[config.mk]
export PLATFORM = asap7
export DESIGN_NAME = uart_tx_buffered
export DESIGN_NICKNAME = d
export VERILOG_FILES = /design/src/rtl/uart_pkg.sv /design/src/rtl/byte_fifo.sv /design/src/rtl/uart_tx_buffered.sv
export SDC_FILE = /design/constraint.sdc
export NUM_CORES = 1
export LEC_CHECK = 0
export BUFFER_PORTS_ARGS = -buffer_cell BUFx2_ASAP7_75t_R
export CORE_ASPECT_RATIO = 1.4
export CORE_MARGIN = 0.75
export CORE_UTILIZATION = 55
export CORNER = BC
export DETAILED_ROUTE_END_ITERATION = 7
export PLACE_DENSITY = 0.72
export SLEW_MARGIN = 15
export SYNTH_ARGS = -nofsm -noshare
export SYNTH_HDL_FRONTEND = slang
export SYNTH_SLANG_ARGS = --single-unit
[constraint.sdc]
# times in ps, capacitances in fF
create_clock -name clk -period 346 [get_ports clk]
set_clock_uncertainty 15 [all_clocks]
set_input_delay 34.6 -clock clk [delete_from_list [all_inputs] [get_ports clk]]
set_output_delay 34.6 -clock clk [all_outputs]
set_load 2 [all_outputs]
[src/rtl/uart_pkg.sv]
// Shared UART definitions: TX state encoding and baud divisor computation.
package uart_pkg;

  typedef enum logic [1:0] {
    IDLE  = 2'd0,
    START = 2'd1,
    DATA  = 2'd2,
    STOP  = 2'd3
  } tx_state_t;

  // Clock cycles per bit, integer-truncated.
  function automatic int unsigned calc_div(input int unsigned clock_freq,
                                           input int unsigned baud_rate);
    return clock_freq / baud_rate;
  endfunction

endpackage

[src/rtl/byte_fifo.sv]
// Synchronous byte FIFO with registered count/full/empty; storage is not reset.
module byte_fifo #(
  parameter int unsigned DEPTH = 16
) (
  input  logic                         clk,
  input  logic                         rst,
  input  logic [7:0]                   wr_data,
  input  logic                         wr_en,
  input  logic                         rd_en,
  output logic [7:0]                   rd_data_c,
  output logic [$clog2(DEPTH+1)-1:0]   count,
  output logic                         full,
  output logic                         empty
);

  localparam int unsigned PTR_W = $clog2(DEPTH);
  localparam int unsigned CNT_W = $clog2(DEPTH + 1);

  logic [7:0]       mem [DEPTH];
  logic [PTR_W-1:0] wr_ptr;
  logic [PTR_W-1:0] rd_ptr;
  logic [CNT_W-1:0] count_d;
  logic             wr_acc_c;
  logic             rd_acc_c;

  // A write against the registered full flag is dropped even if a pop happens this cycle.
  assign wr_acc_c  = wr_en && !full;
  assign rd_acc_c  = rd_en && !empty;
  assign rd_data_c = mem[rd_ptr];

  // Next occupancy; simultaneous push and pop leave it unchanged.
  always_comb begin
    count_d = count;
    if (wr_acc_c && !rd_acc_c) begin
      count_d = count + CNT_W'(1);
    end else if (!wr_acc_c && rd_acc_c) begin
      count_d = count - CNT_W'(1);
    end
  end

  // Byte storage.
  always_ff @(posedge clk) begin
    if (wr_acc_c) begin
      mem[wr_ptr] <= wr_data;
    end
  end

  // Pointers wrap naturally; status flags registered from the next count.
  always_ff @(posedge clk or posedge rst) begin
    if (rst) begin
      wr_ptr <= '0;
      rd_ptr <= '0;
      count  <= '0;
      full   <= 1'b0;
      empty  <= 1'b1;
    end else begin
      if (wr_acc_c) begin
        wr_ptr <= wr_ptr + PTR_W'(1);
      end
      if (rd_acc_c) begin
        rd_ptr <= rd_ptr + PTR_W'(1);
      end
      count <= count_d;
      full  <= (count_d == CNT_W'(DEPTH));
      empty <= (count_d == '0);
    end
  end

endmodule

[src/rtl/uart_tx_buffered.sv]
// Buffered 8N1 UART transmitter: byte FIFO feeding a back-to-back frame serialiser.
module uart_tx_buffered
  import uart_pkg::*;
#(
  parameter int unsigned CLOCK_FREQ = 100_000_000,
  parameter int unsigned BAUD_RATE  = 115200,
  parameter int unsigned FIFO_DEPTH = 16
) (
  input  logic                              clk,
  input  logic                              rst,
  input  logic [7:0]                        data_in,
  input  logic                              wr_en,
  output logic                              full,
  output logic [$clog2(FIFO_DEPTH+1)-1:0]   count,
  output logic                              RsTx,
  output logic                              sending,
  output logic                              sent
);

  localparam int unsigned DIV    = calc_div(CLOCK_FREQ, BAUD_RATE);
  localparam int unsigned BAUD_W = (DIV > 1) ? $clog2(DIV) : 1;

  tx_state_t         state_q;
  tx_state_t         state_d;
  logic [BAUD_W-1:0] baud_q;
  logic [BAUD_W-1:0] baud_d;
  logic [2:0]        bit_q;
  logic [2:0]        bit_d;
  logic [7:0]        shift_q;
  logic [7:0]        shift_d;
  logic              tx_d;
  logic              sent_d;
  logic              pop_c;
  logic              bit_end_c;
  logic              fifo_empty;
  logic [7:0]        head_c;

  // Byte buffer between the host write strobe and the serialiser.
  byte_fifo #(
    .DEPTH (FIFO_DEPTH)
  ) u_fifo (
    .clk       (clk),
    .rst       (rst),
    .wr_data   (data_in),
    .wr_en     (wr_en),
    .rd_en     (pop_c),
    .rd_data_c (head_c),
    .count     (count),
    .full      (full),
    .empty     (fifo_empty)
  );

  assign bit_end_c = (baud_q == BAUD_W'(DIV - 1));

  // Next-state, baud counter, bit index, shifter and line/pulse values.
  always_comb begin
    state_d = state_q;
    baud_d  = baud_q;
    bit_d   = bit_q;
    shift_d = shift_q;
    pop_c   = 1'b0;

    case (state_q)
      IDLE: begin
        baud_d = '0;
        if (!fifo_empty) begin
          pop_c   = 1'b1;
          shift_d = head_c;
          state_d = START;
        end
      end
      START: begin
        if (bit_end_c) begin
          baud_d  = '0;
          bit_d   = '0;
          state_d = DATA;
        end else begin
          baud_d = baud_q + BAUD_W'(1);
        end
      end
      DATA: begin
        if (bit_end_c) begin
          baud_d = '0;
          if (bit_q == 3'd7) begin
            state_d = STOP;
          end else begin
            shift_d = {1'b0, shift_q[7:1]};
            bit_d   = bit_q + 3'(1);
          end
        end else begin
          baud_d = baud_q + BAUD_W'(1);
        end
      end
      STOP: begin
        if (bit_end_c) begin
          baud_d = '0;
          if (!fifo_empty) begin
            pop_c   = 1'b1;
            shift_d = head_c;
            state_d = START;
          end else begin
            state_d = IDLE;
          end
        end else begin
          baud_d = baud_q + BAUD_W'(1);
        end
      end
      default: begin
        state_d = IDLE;
        baud_d  = '0;
      end
    endcase

    // Line level and end-of-frame pulse follow the upcoming cycle's state.
    case (state_d)
      START:   tx_d = 1'b0;
      DATA:    tx_d = shift_d[0];
      default: tx_d = 1'b1;
    endcase
    sent_d = (state_d == STOP) && (baud_d == BAUD_W'(DIV - 1));
  end

  // State and registered outputs; reset forces the line high at once.
  always_ff @(posedge clk or posedge rst) begin
    if (rst) begin
      state_q <= IDLE;
      baud_q  <= '0;
      bit_q   <= '0;
      shift_q <= '0;
      RsTx    <= 1'b1;
      sent    <= 1'b0;
      sending <= 1'b0;
    end else begin
      state_q <= state_d;
      baud_q  <= baud_d;
      bit_q   <= bit_d;
      shift_q <= shift_d;
      RsTx    <= tx_d;
      sent    <= sent_d;
      sending <= (state_d != IDLE);
    end
  end

endmodule

==> impl_metrics.csv, run 1 <==
group,metric,value,unit
cts,htreeDepth,4,
worst_setup_path,timing.rr.start,"u_fifo.rd_ptr[1]",
placed_design,pre_cts_slack,81.0,ps
hold_path,hold_path_startpoint,"data_in[6]",
placed_design,dpl.hpwl,1550,um
worst_setup_path,start_kind,"flop",
sta,clock.fmax,3400,MHz
worst_setup_path,crit_fanout,57,
routing,drt-pass1-iter-count,3,
final_layout,nNetsFinal,960,
floorplanning,dieArea,267,um^2
cts,clk_latency,64,ps
grt,grt_pass1_wl,3690,um
sta,rsz0062_at_grt,"no",
logic_synthesis,synth_area_per_cell,0.131,um^2
floorplanning,std_cell_rows,64,
sta,final_hold_viol_count,0,
hold_path,holdPathEnd,"u_fifo.mem[3][6]",
grt,grt_overflow,0,
floorplanning,core-area,216,um^2
sta,layout_setup_ws,51.9,ps
hold_path,hold_class,"primary input to flop",
final_layout,drive_gt1_share,26.6,%
sta,finalSetupViolCount,0,
worst_setup_path,r2r_end,"shift_q[5]",
routing,route.detailed.drc,0,
sta,maxSlewViolCount,0,
worst_setup_path,critical_path_class,"flop to flop",
routing,m2Wirelength,887,um
routing,vias,8053,
worst_setup_path,cp_common_cell,"AO21x1",
final_layout,fin_area,129,um^2
floorplanning,die_y,19.0,um
sta,period_share,85.0,%
cts,clockBufferDepth,2,
logic_synthesis,synth-main-ff-cell,"DFFHQNx1",
routing,wl_per_cell,2.14,um
floorplanning,die_x,14.0,um
worst_setup_path,cp.required,388,ps
final_layout,fin_util,60.0,%
worst_setup_path,cp-end-kind,"flop",
run,cap_violations,0,
power,p_leak,76.6,nW
worst_setup_path,cp.arrival,337,ps
cts,postCtsSetupBuffers,0,
sta,relSlewSlack,46.4,%
logic_synthesis,synth_seq_cells,169,
placed_design,place_congestion,0.580,
logic_synthesis,netlist_area,121,um^2
floorplanning,initial_core_util,56.0,%
sta,fin_crit,294,ps
routing,routed.top_layer,"M5",
worst_setup_path,cp_slowest_cell,"OA211x2",
grt,grt_max_degree,58,
grt,grt_pass1_vias,7212,
logic_synthesis,syn_inst,921,
routing,route.m3.wl,1220,um
logic_synthesis,async_flop_share,24.3,%
worst_setup_path,cp_slowest_stage_delay,65,ps
sta,hold_ws,2.57,ps
routing,antenna_left,0,
cts,root_buffer,"BUFx4",
grt,track_usage,11.0,%
worst_setup_path,regToRegSetupSlack,52,ps
placed_design,io_buffers,19,
power,ir_drop,6.07,mV
routing,via_per_inst,7.39,
outcome,outcome,"finished, final reports clean",
placed_design,placed_area,123,um^2
logic_synthesis,ys_warn_count,1,
worst_setup_path,path_cells,"BUFx6f, OA211x2, OA21x2, AO21x1, AO21x1, AO222x2",
cts,clock-sinks,169,
cts,path_clk_slew,12,ps
floorplanning,ioPinCount,20,
hold_path,whs_path_depth,3,
final_layout,antenna_cells,0,
power,power.density,24700,mW/mm^2
logic_synthesis,yosysSeqAreaShare,43.8,%
final_layout,area_growth,7.13,%
logic_synthesis,synth_cell_types,37,
worst_setup_path,crit_start,"u_fifo.rd_ptr[1]",
routing,drt_iter0_drc,268,
worst_setup_path,rr_worst_depth,6,
routing,drt-total-wl,2330,um
sta,setup_tns,0,ps
sta,tightest_slew,171,ps
cts,cts_made_buffers,17,
cts,tritoncts,"built",
routing,wl_m4,166,um
-- power breakdown --
group	leakage (nW)	switching [mW]	internal (mW)
Sequential	23.6	0.232	1.26
Clock	4.98	0.276	0.407
Combinational	48.0	0.438	0.585
-- logic make-up after synthesis --
kind of cell	count (synthesis)	synth area share, %
buffers and inverters	152	7.41
other	1	0.0362
and+or+nand+nor	310	23.2
DFF	169	43.8
xor gates and xnor gates	14	1.86
AOI/OAI and AO/OA	275	23.7
-- worst max-delay path: cells and delay by family (launching register included) --
kind / cells / cell delay (ps)
compound gates: 5 / 150
flops: 1 / 47
buf+inv: 1 / 23
-- state kept, by name, summed over array words and instances (netlist names) --
signal	flops
RsTx	1
baud_q	10
bit_q	3
sending	1
sent	1
shift_q	8
state_q	2
u_fifo.count	5
u_fifo.empty	1
u_fifo.full	1
u_fifo.mem	128
u_fifo.rd_ptr	4
u_fifo.wr_ptr	4
-- Yosys cell counts (4+ instances only) --
| master | instances | area, um^2 |
|---|---|---|
| DFFASRHQNx1 | 41 | 15.5 |
| OA211x2 | 55 | 6.42 |
| INVx1 | 83 | 3.63 |
| AND2x2 | 32 | 2.80 |
| OR2x2 | 5 | 0.437 |
| BUFx2 | 57 | 4.16 |
| AND3x1 | 29 | 2.54 |
| BUFx3 | 8 | 0.700 |
| OR4x1 | 6 | 0.612 |
| AO32x1 | 4 | 0.467 |
| XNOR2x2 | 13 | 2.08 |
| NAND2x1 | 119 | 10.4 |
| OAI21x1 | 16 | 1.87 |
| OR5x1 | 4 | 0.467 |
| DFFHQNx1 | 128 | 37.3 |
| AND4x1 | 17 | 1.74 |
| AO222x2 | 6 | 1.05 |
| AO21x1 | 115 | 10.1 |
| NOR2x1 | 58 | 5.07 |
| OR3x1 | 34 | 2.97 |
| OA21x2 | 70 | 7.14 |
-- per-layer routing --
metal / GRT usage, % / vias to the layer above
M1: - / 3138
M2: 25.1 / 4503
M3: 23.3 / 373
M4: 1.97 / 39
M5: 2.99 / 0
M6: 0 / 0
M7: 0 / -
-- per-stage QoR --
step           total power, mW  cells
2_1_floorplan             2.44    961
3_3_place_gp              2.52   1047
3_5_place_dp              2.53   1047
4_1_cts                   3.20   1090
5_1_grt                   3.29   1090
6_report                  3.20   1090
-- final cells by class --
cell class | count | area, um^2
Clock inverter | 5 | 0.394
Multi-Input combinational cell | 599 | 58.9
Tap cell | 128 | 3.73
Fill cell | 1169 | 86.1
Tie cell | 41 | 1.79
Inverter | 84 | 3.69
Clock buffer | 27 | 5.03
Timing Repair Buffer | 37 | 2.97
Sequential cell | 169 | 52.9
-- what timing repair did --
action / in CTS / in global routing
gates resized for setup: 0 / 0
hold endpoints to repair: 149 / 0
hold buffers: 11 / 0
-- placed cells by master (no fill, tap or decap), types with 13 or more instances in the layout --
cell and instances:
DFFHQNx1 128, NAND2x1 119, AO21x1 115, INVx1 83, OA21x2 70, NOR2x1 58, OA211x2 55, DFFASRHQNx1 41
TIEHIx1 41, OR3x1 34, BUFx2 34, AND2x2 32, AND3x1 29, AND4x1 17, OAI21x1 16, BUFx10 16
XNOR2x2 13
-- how the worst max path moves through the flow --
stage / cells past startpoint / end
global placement: 5 / u_fifo.mem[5][1]
global route: 6 / shift_q[3]
finish: 6 / shift_q[5]
CTS: 8 / shift_q[4]
floorplan: 7 / sent
detailed placement: 5 / u_fifo.mem[5][7]
Note: power is estimated with default switching activity, not from simulation.
==> run 2, diff against run 1 <==
--- a/config.mk
+++ b/config.mk
@@ -8,10 +8,10 @@
 export BUFFER_PORTS_ARGS = -buffer_cell BUFx2_ASAP7_75t_R
 export CORE_ASPECT_RATIO = 1.4
 export CORE_MARGIN = 0.75
-export CORE_UTILIZATION = 55
+export CORE_UTILIZATION = 39
 export CORNER = BC
 export DETAILED_ROUTE_END_ITERATION = 7
-export PLACE_DENSITY = 0.72
+export PLACE_DENSITY = 0.54
 export SLEW_MARGIN = 15
 export SYNTH_ARGS = -nofsm -noshare
 export SYNTH_HDL_FRONTEND = slang
==> constraint.sdc (replaced) <==
# times in ps, capacitances in fF
create_clock -name clk -period 346 [get_ports clk]
set_clock_uncertainty 15 [all_clocks]
set_input_delay 51.9 -clock clk [delete_from_list [all_inputs] [get_ports clk]]
set_output_delay 51.9 -clock clk [all_outputs]
set_load 2 [all_outputs]
==> run 2 against run 1 <==
Sequential power about the same; worst hold slack better by 3.4 ps; core utilization down 18 points; maximum frequency up 4.4%.
==> impl_metrics.csv, run 2 (same netlist as run 1, synthesis figures left out) <==
group,metric,value,unit
worst_setup_path,critical_path_class,"flop to flop",
final_layout,nNetsFinal,949,
sta,finalSetupViolCount,0,
sta,tightest_slew,148,ps
floorplanning,die_x,16.4,um
cts,tritoncts,"built",
sta,maxSlewViolCount,0,
routing,wl_per_cell,2.29,um
grt,grt_pass1_vias,6973,
final_layout,fillerInstances,1535,
placed_design,dp_cells,1070,
final_layout,final_common_cell,"DFFHQNx1",
placed_design,pre_cts_slack,86.5,ps
grt,use_m2,19.6,%
floorplanning,ioPinCount,20,
power,power.total,3.20,mW
worst_setup_path,start_kind,"flop",
cts,htreeDepth,4,
sta,clock.fmax,3550,MHz
sta,final_hold_viol_count,0,
final_layout,drive_gt1_share,25.8,%
worst_setup_path,cp_slowest_stage_delay,60,ps
floorplanning,core-area,305,um^2
sta,relSlewSlack,53.7,%
final_layout,instances_no_fill,1103,
routing,drt-total-wl,2530,um
sta,fin_crit,282,ps
worst_setup_path,crit_fanout,99,
worst_setup_path,cp.required,389,ps
cts,clock-sinks,169,
power,p_leak,75.9,nW
cts,clk_latency,65,ps
cts,clockBufferDepth,2,
grt,use_m3,17.9,%
placed_design,dpl.hpwl,1650,um
routing,drt_iter0_drc,131,
final_layout,largest_reg_flops,128,
floorplanning,initial_core_util,39.6,%
hold_path,whs_path_depth,2,
worst_setup_path,path_cells,"BUFx6f, OA211x2, OR3x1, AND3x1, AO21x1, AO222x2",
worst_setup_path,cp-end-kind,"flop",
sta,layout_setup_ws,64.2,ps
final_layout,area_growth,6.99,%
routing,vias,7841,
routing,drt-pass1-iter-count,4,
floorplanning,die_y,22.3,um
final_layout,top_register,"u_fifo.mem",
cts,path_clk_slew,14,ps
grt,grt_max_degree,100,
cts,post_cts_resized,0,
cts,root_buffer,"BUFx4",
run,cap_violations,0,
sta,period_share,81.4,%
routing,via_per_inst,7.11,
routing,antenna_left,0,
grt,m4_usage,2.26,%
worst_setup_path,rr_worst_depth,6,
placed_design,place_congestion,0.549,
final_layout,fin_util,42.4,%
outcome,outcome,"finished, final reports clean",
routing,route.detailed.drc,0,
sta,rsz0062_at_grt,"no",
final_layout,antenna_cells,0,
floorplanning,std_cell_rows,76,
grt,grt_overflow,0,
grt,top_usage_layer,"M2",
placed_design,io_buffers,19,
sta,hold_ws,5.95,ps
placed_design,placed_area,124,um^2
final_layout,fin_area,129,um^2
floorplanning,dieArea,366,um^2
worst_setup_path,cp.arrival,325,ps
cts,cts_made_buffers,17,
hold_path,hold_class,"primary input to flop",
grt,grt_pass1_wl,3860,um
cts,postCtsSetupBuffers,0,
worst_setup_path,cp_slowest_cell,"OA211x2",
final_layout,largestRegisters,"u_fifo.mem (128), baud_q (10), shift_q (8)",
power,power.density,24800,mW/mm^2
grt,track_usage,8.59,%
cts,cts_hold_buf,1,
sta,setup_tns,0,ps
power,ir_drop,5.76,mV
final_layout,final_cell_mix,"128 x DFFHQNx1, 119 x NAND2x1, 115 x AO21x1",
-- run 2: path summary, 6_finish.rpt --
check                                   endpoint  slack [ps]             start
worst max-delay path                  shift_q[6]          64  u_fifo.rd_ptr[0]
max in group asynchronous       u_fifo.wr_ptr[0]         234               rst
worst min register to register          bit_q[2]          29          bit_q[2]
worst max register to register        shift_q[6]          64  u_fifo.rd_ptr[0]
worst min-delay path            u_fifo.mem[3][0]           6        data_in[0]
min in group asynchronous               bit_q[2]           9               rst
-- run 2: where the power goes --
group / switching [mW] / leakage [nW] / internal [mW] / total [mW]
clock: 0.283 / 4.97 / 0.408 / 0.691
sequential: 0.228 / 23.6 / 1.26 / 1.49
combinational: 0.440 / 47.3 / 0.585 / 1.02
total: 0.951 / 75.9 / 2.25 / 3.20
-- run 2: worst max-delay path, delay by kind of cell (launching register included) --
family,cells,cell delay (ps)
and+or+nand+nor,2,38
buffers and inverters,1,38
AOI/OAI and AO/OA,3,108
DFF,1,46
-- run 2: final cells by class --
class	count	area, um^2	area share, %
Timing Repair Buffer	26	2.10	1.62
Tap cell	152	4.43	3.43
Tie cell	41	1.79	1.39
Multi-Input combinational cell	599	58.9	45.6
Clock buffer	27	5.06	3.91
Sequential cell	169	52.9	40.9
Inverter	84	3.69	2.85
Clock inverter	5	0.365	0.282
-- run 2: routing by layer --
| layer | vias up | wire length, um |
|---|---|---|
| M2 | 4405 | 1020 |
| M5 | 0 | 43 |
| M4 | 26 | 150 |
| M3 | 294 | 1320 |
| M1 | 3116 | - |
| M7 | - | 0 |
| M6 | 0 | 0 |
==> run 3, diff against run 2 <==
--- a/config.mk
+++ b/config.mk
@@ -5,6 +5,7 @@
 export SDC_FILE = /design/constraint.sdc
 export NUM_CORES = 1
 export LEC_CHECK = 0
+export ABC_AREA = 1
 export BUFFER_PORTS_ARGS = -buffer_cell BUFx2_ASAP7_75t_R
 export CORE_ASPECT_RATIO = 1.4
 export CORE_MARGIN = 0.75
==> constraint.sdc (replaced) <==
# times in ps, capacitances in fF
create_clock -name clk -period 286 [get_ports clk]
set_clock_uncertainty 15 [all_clocks]
set_input_delay 42.9 -clock clk [delete_from_list [all_inputs] [get_ports clk]]
set_output_delay 42.9 -clock clk [all_outputs]
set_load 2 [all_outputs]
==> run 3 against run 2 <==
Largest power group unchanged; largest cell class unchanged; maximum frequency rose by 7.2%; count of clock-buffer cells in the layout fell by 1; worst hold slack got worse by 2.6 ps; synthesized area rose by 5.1%; non-clock buffer count rose by 32.
==> impl_metrics.csv, run 3 <==
group,metric,value,unit
outcome,outcome,"finished, final reports clean",
cts,htreeDepth,4,
power,p_leak,83.5,nW
routing,drt-pass1-iter-count,3,
floorplanning,ioPinCount,20,
cts,postCtsSetupBuffers,0,
worst_setup_path,cp.required,319,ps
power,power.total,3.78,mW
placed_design,placed_area,133,um^2
sta,period_share,91.9,%
routing,antenna_left,0,
final_layout,fillerInstances,1651,
final_layout,final_common_cell,"NAND2x1",
worst_setup_path,crit_fanout,7,
floorplanning,die_x,16.7,um
worst_setup_path,start_kind,"flop",
power,clkPwrFrac,23.7,%
final_layout,antenna_cells,0,
worst_setup_path,cp.arrival,296,ps
worst_setup_path,cp-end-kind,"flop",
sta,tightest_slew,125,ps
grt,use_m2,19.1,%
sta,fin_crit,263,ps
logic_synthesis,ys_top_cells_by_area,"DFFHQNx1 29%, DFFASRHQNx1 12%, NAND2x1 9.4%",
logic_synthesis,synth-main-ff-cell,"DFFHQNx1",
floorplanning,std_cell_rows,78,
sta,setup_tns,0,ps
final_layout,largest_reg_flops,128,
placed_design,dp_cells,1170,
logic_synthesis,ys_warn_count,1,
routing,vias,8202,
power,sw_frac_of_total,30.4,%
hold_path,hold_class,"primary input to flop",
routing,drt_iter0_drc,91,
floorplanning,initial_core_util,39.6,%
placed_design,io_buffers,19,
final_layout,final_cell_mix,"136 x NAND2x1, 128 x DFFHQNx1, 118 x INVx1",
final_layout,largestRegisters,"u_fifo.mem (128), baud_q (10), shift_q (8)",
sta,finalSetupViolCount,0,
final_layout,area_growth,10.2,%
logic_synthesis,synthTopCellsByCount,"136 x NAND2x1, 128 x DFFHQNx1, 118 x INVx1",
final_layout,drive_gt1_share,23.7,%
routing,wl_per_cell,2.16,um
sta,relSlewSlack,60.8,%
logic_synthesis,yosysSeqAreaShare,41.6,%
logic_synthesis,yosysTopAreaCell,"DFFHQNx1",
final_layout,top_register,"u_fifo.mem",
logic_synthesis,synth_area_per_cell,0.129,um^2
cts,clk_latency,65,ps
placed_design,place_congestion,0.565,
floorplanning,die_y,22.8,um
logic_synthesis,syn_inst,984,
power,ir_drop,7.13,mV
grt,m4_usage,1.32,%
routing,drt-total-wl,2630,um
floorplanning,dieArea,383,um^2
cts,clock-sinks,169,
grt,use_m3,18.8,%
final_layout,fin_area,140,um^2
power,power.density,27000,mW/mm^2
grt,track_usage,8.56,%
grt,grt_pass1_vias,7300,
power,p_int,2.63,mW
final_layout,nNetsFinal,1059,
final_layout,instances_no_fill,1217,
sta,maxSlewViolCount,0,
routing,route.detailed.drc,0,
grt,grt_pass1_wl,4030,um
routing,via_per_inst,6.74,
cts,tritoncts,"built",
power,combinationalPowerShare,32.1,%
run,cap_violations,0,
floorplanning,core-area,321,um^2
worst_setup_path,critical_path_class,"flop to flop",
power,p_sw,1.15,mW
grt,top_usage_layer,"M2",
placed_design,dpl.hpwl,1860,um
logic_synthesis,synth_top_area_share,29.4,%
sta,clock.fmax,3800,MHz
sta,rsz0062_at_grt,"no",
logic_synthesis,async_flop_share,24.3,%
sta,final_hold_viol_count,0,
cts,clockBufferDepth,2,
logic_synthesis,synth_seq_cells,169,
power,power.share.sequential,44.2,%
sta,hold_ws,3.34,ps
grt,grt_overflow,0,
cts,root_buffer,"BUFx4",
logic_synthesis,synth_cell_types,39,
cts,cts_made_buffers,17,
logic_synthesis,netlist_area,127,um^2
cts,path_clk_slew,13,ps
grt,grt_max_degree,41,
logic_synthesis,yosys.cell_count.top_type,"NAND2x1",
[run 3: cell types whose count changed in the layout (fill, tap and decap cells not counted), moves of 23 or more]
cell,before,now
OA211x2,55,4
NOR2x1,58,100
OA21x2,70,108
AND2x2,32,9
AOI21x1,1,29
OR3x1,34,2
OAI21x1,16,45
INVx1,83,118
[run 3: final timing paths]
kind | start | to | slack [ps] | depth (start not counted)
worst max register to register | state_q[1] | u_fifo.rd_ptr[3] | 23 | 9
worst min register to register | shift_q[6] | shift_q[6] | 26 | 1
worst min-delay path | wr_en | u_fifo.wr_ptr[0] | 3 | 3
worst max-delay path | state_q[1] | u_fifo.rd_ptr[3] | 23 | 9
min in group asynchronous | rst | bit_q[0] | 8 | 4
max in group asynchronous | rst | shift_q[7] | 180 | 5
[run 3: logic make-up after synthesis]
group	after synthesis	synth area share, %
compound gates	321	26.4
simple gates	297	22.2
buf+inv	181	7.84
flops	169	41.6
xor+xnor	15	1.89
other cells	1	0.0344
[run 3: cell type report]
| class | count | area [um^2] | area share (%) |
|---|---|---|---|
| tie cells | 41 | 1.79 | 1.28 |
| clock buffers | 26 | 5.41 | 3.87 |
| clock inverters | 6 | 0.525 | 0.375 |
| repair buffers | 58 | 4.81 | 3.44 |
| flip-flops and latches | 169 | 52.9 | 37.8 |
| multi-input cells | 633 | 64.1 | 45.8 |
| inverters | 128 | 5.88 | 4.20 |
| well taps | 156 | 4.55 | 3.25 |
[run 3: metrics by stage]
step	worst slack, ps	utilization, %
6_report	23.2	43.6
5_1_grt	13.9	43.6
4_1_cts	23.0	43.6
3_5_place_dp	26.4	41.4
3_3_place_gp	28.9	41.4
2_1_floorplan	41.1	-
[run 3: per-layer routing]
| metal | share of wire [%] | wire length, um |
|---|---|---|
| M7 | 0 | 0 |
| M6 | 0 | 0 |
| M5 | 1.6 | 43 |
| M4 | 3.8 | 99 |
| M3 | 54 | 1410 |
| M2 | 41 | 1080 |
[run 3: repair_timing]
item | 4_1_cts | 5_1_grt
hold buffers | 15 | 0
resized for setup | 0 | 0
endpoints found under the hold margin | 90 | 0
[run 3: power groups by stage]
stage,Sequential (mW),Clock [mW],Combinational (mW)
floorplan,1.68,0,1.10
global placement,1.70,0,1.20
detailed placement,1.70,0,1.21
CTS,1.68,0.911,1.22
global route,1.69,0.938,1.28
finish,1.67,0.896,1.21
[run 3: critical path, cell delays in order, from the launching register on]
cell and delay (ps):
DFFASRHQNx1 61, AND2x4 30, INVx6 10, NAND2x2 13, NAND2x2 15, AOI21x1 26
NAND2x1 21, NOR2x1 15, NAND2x1 12, XOR2x2 27
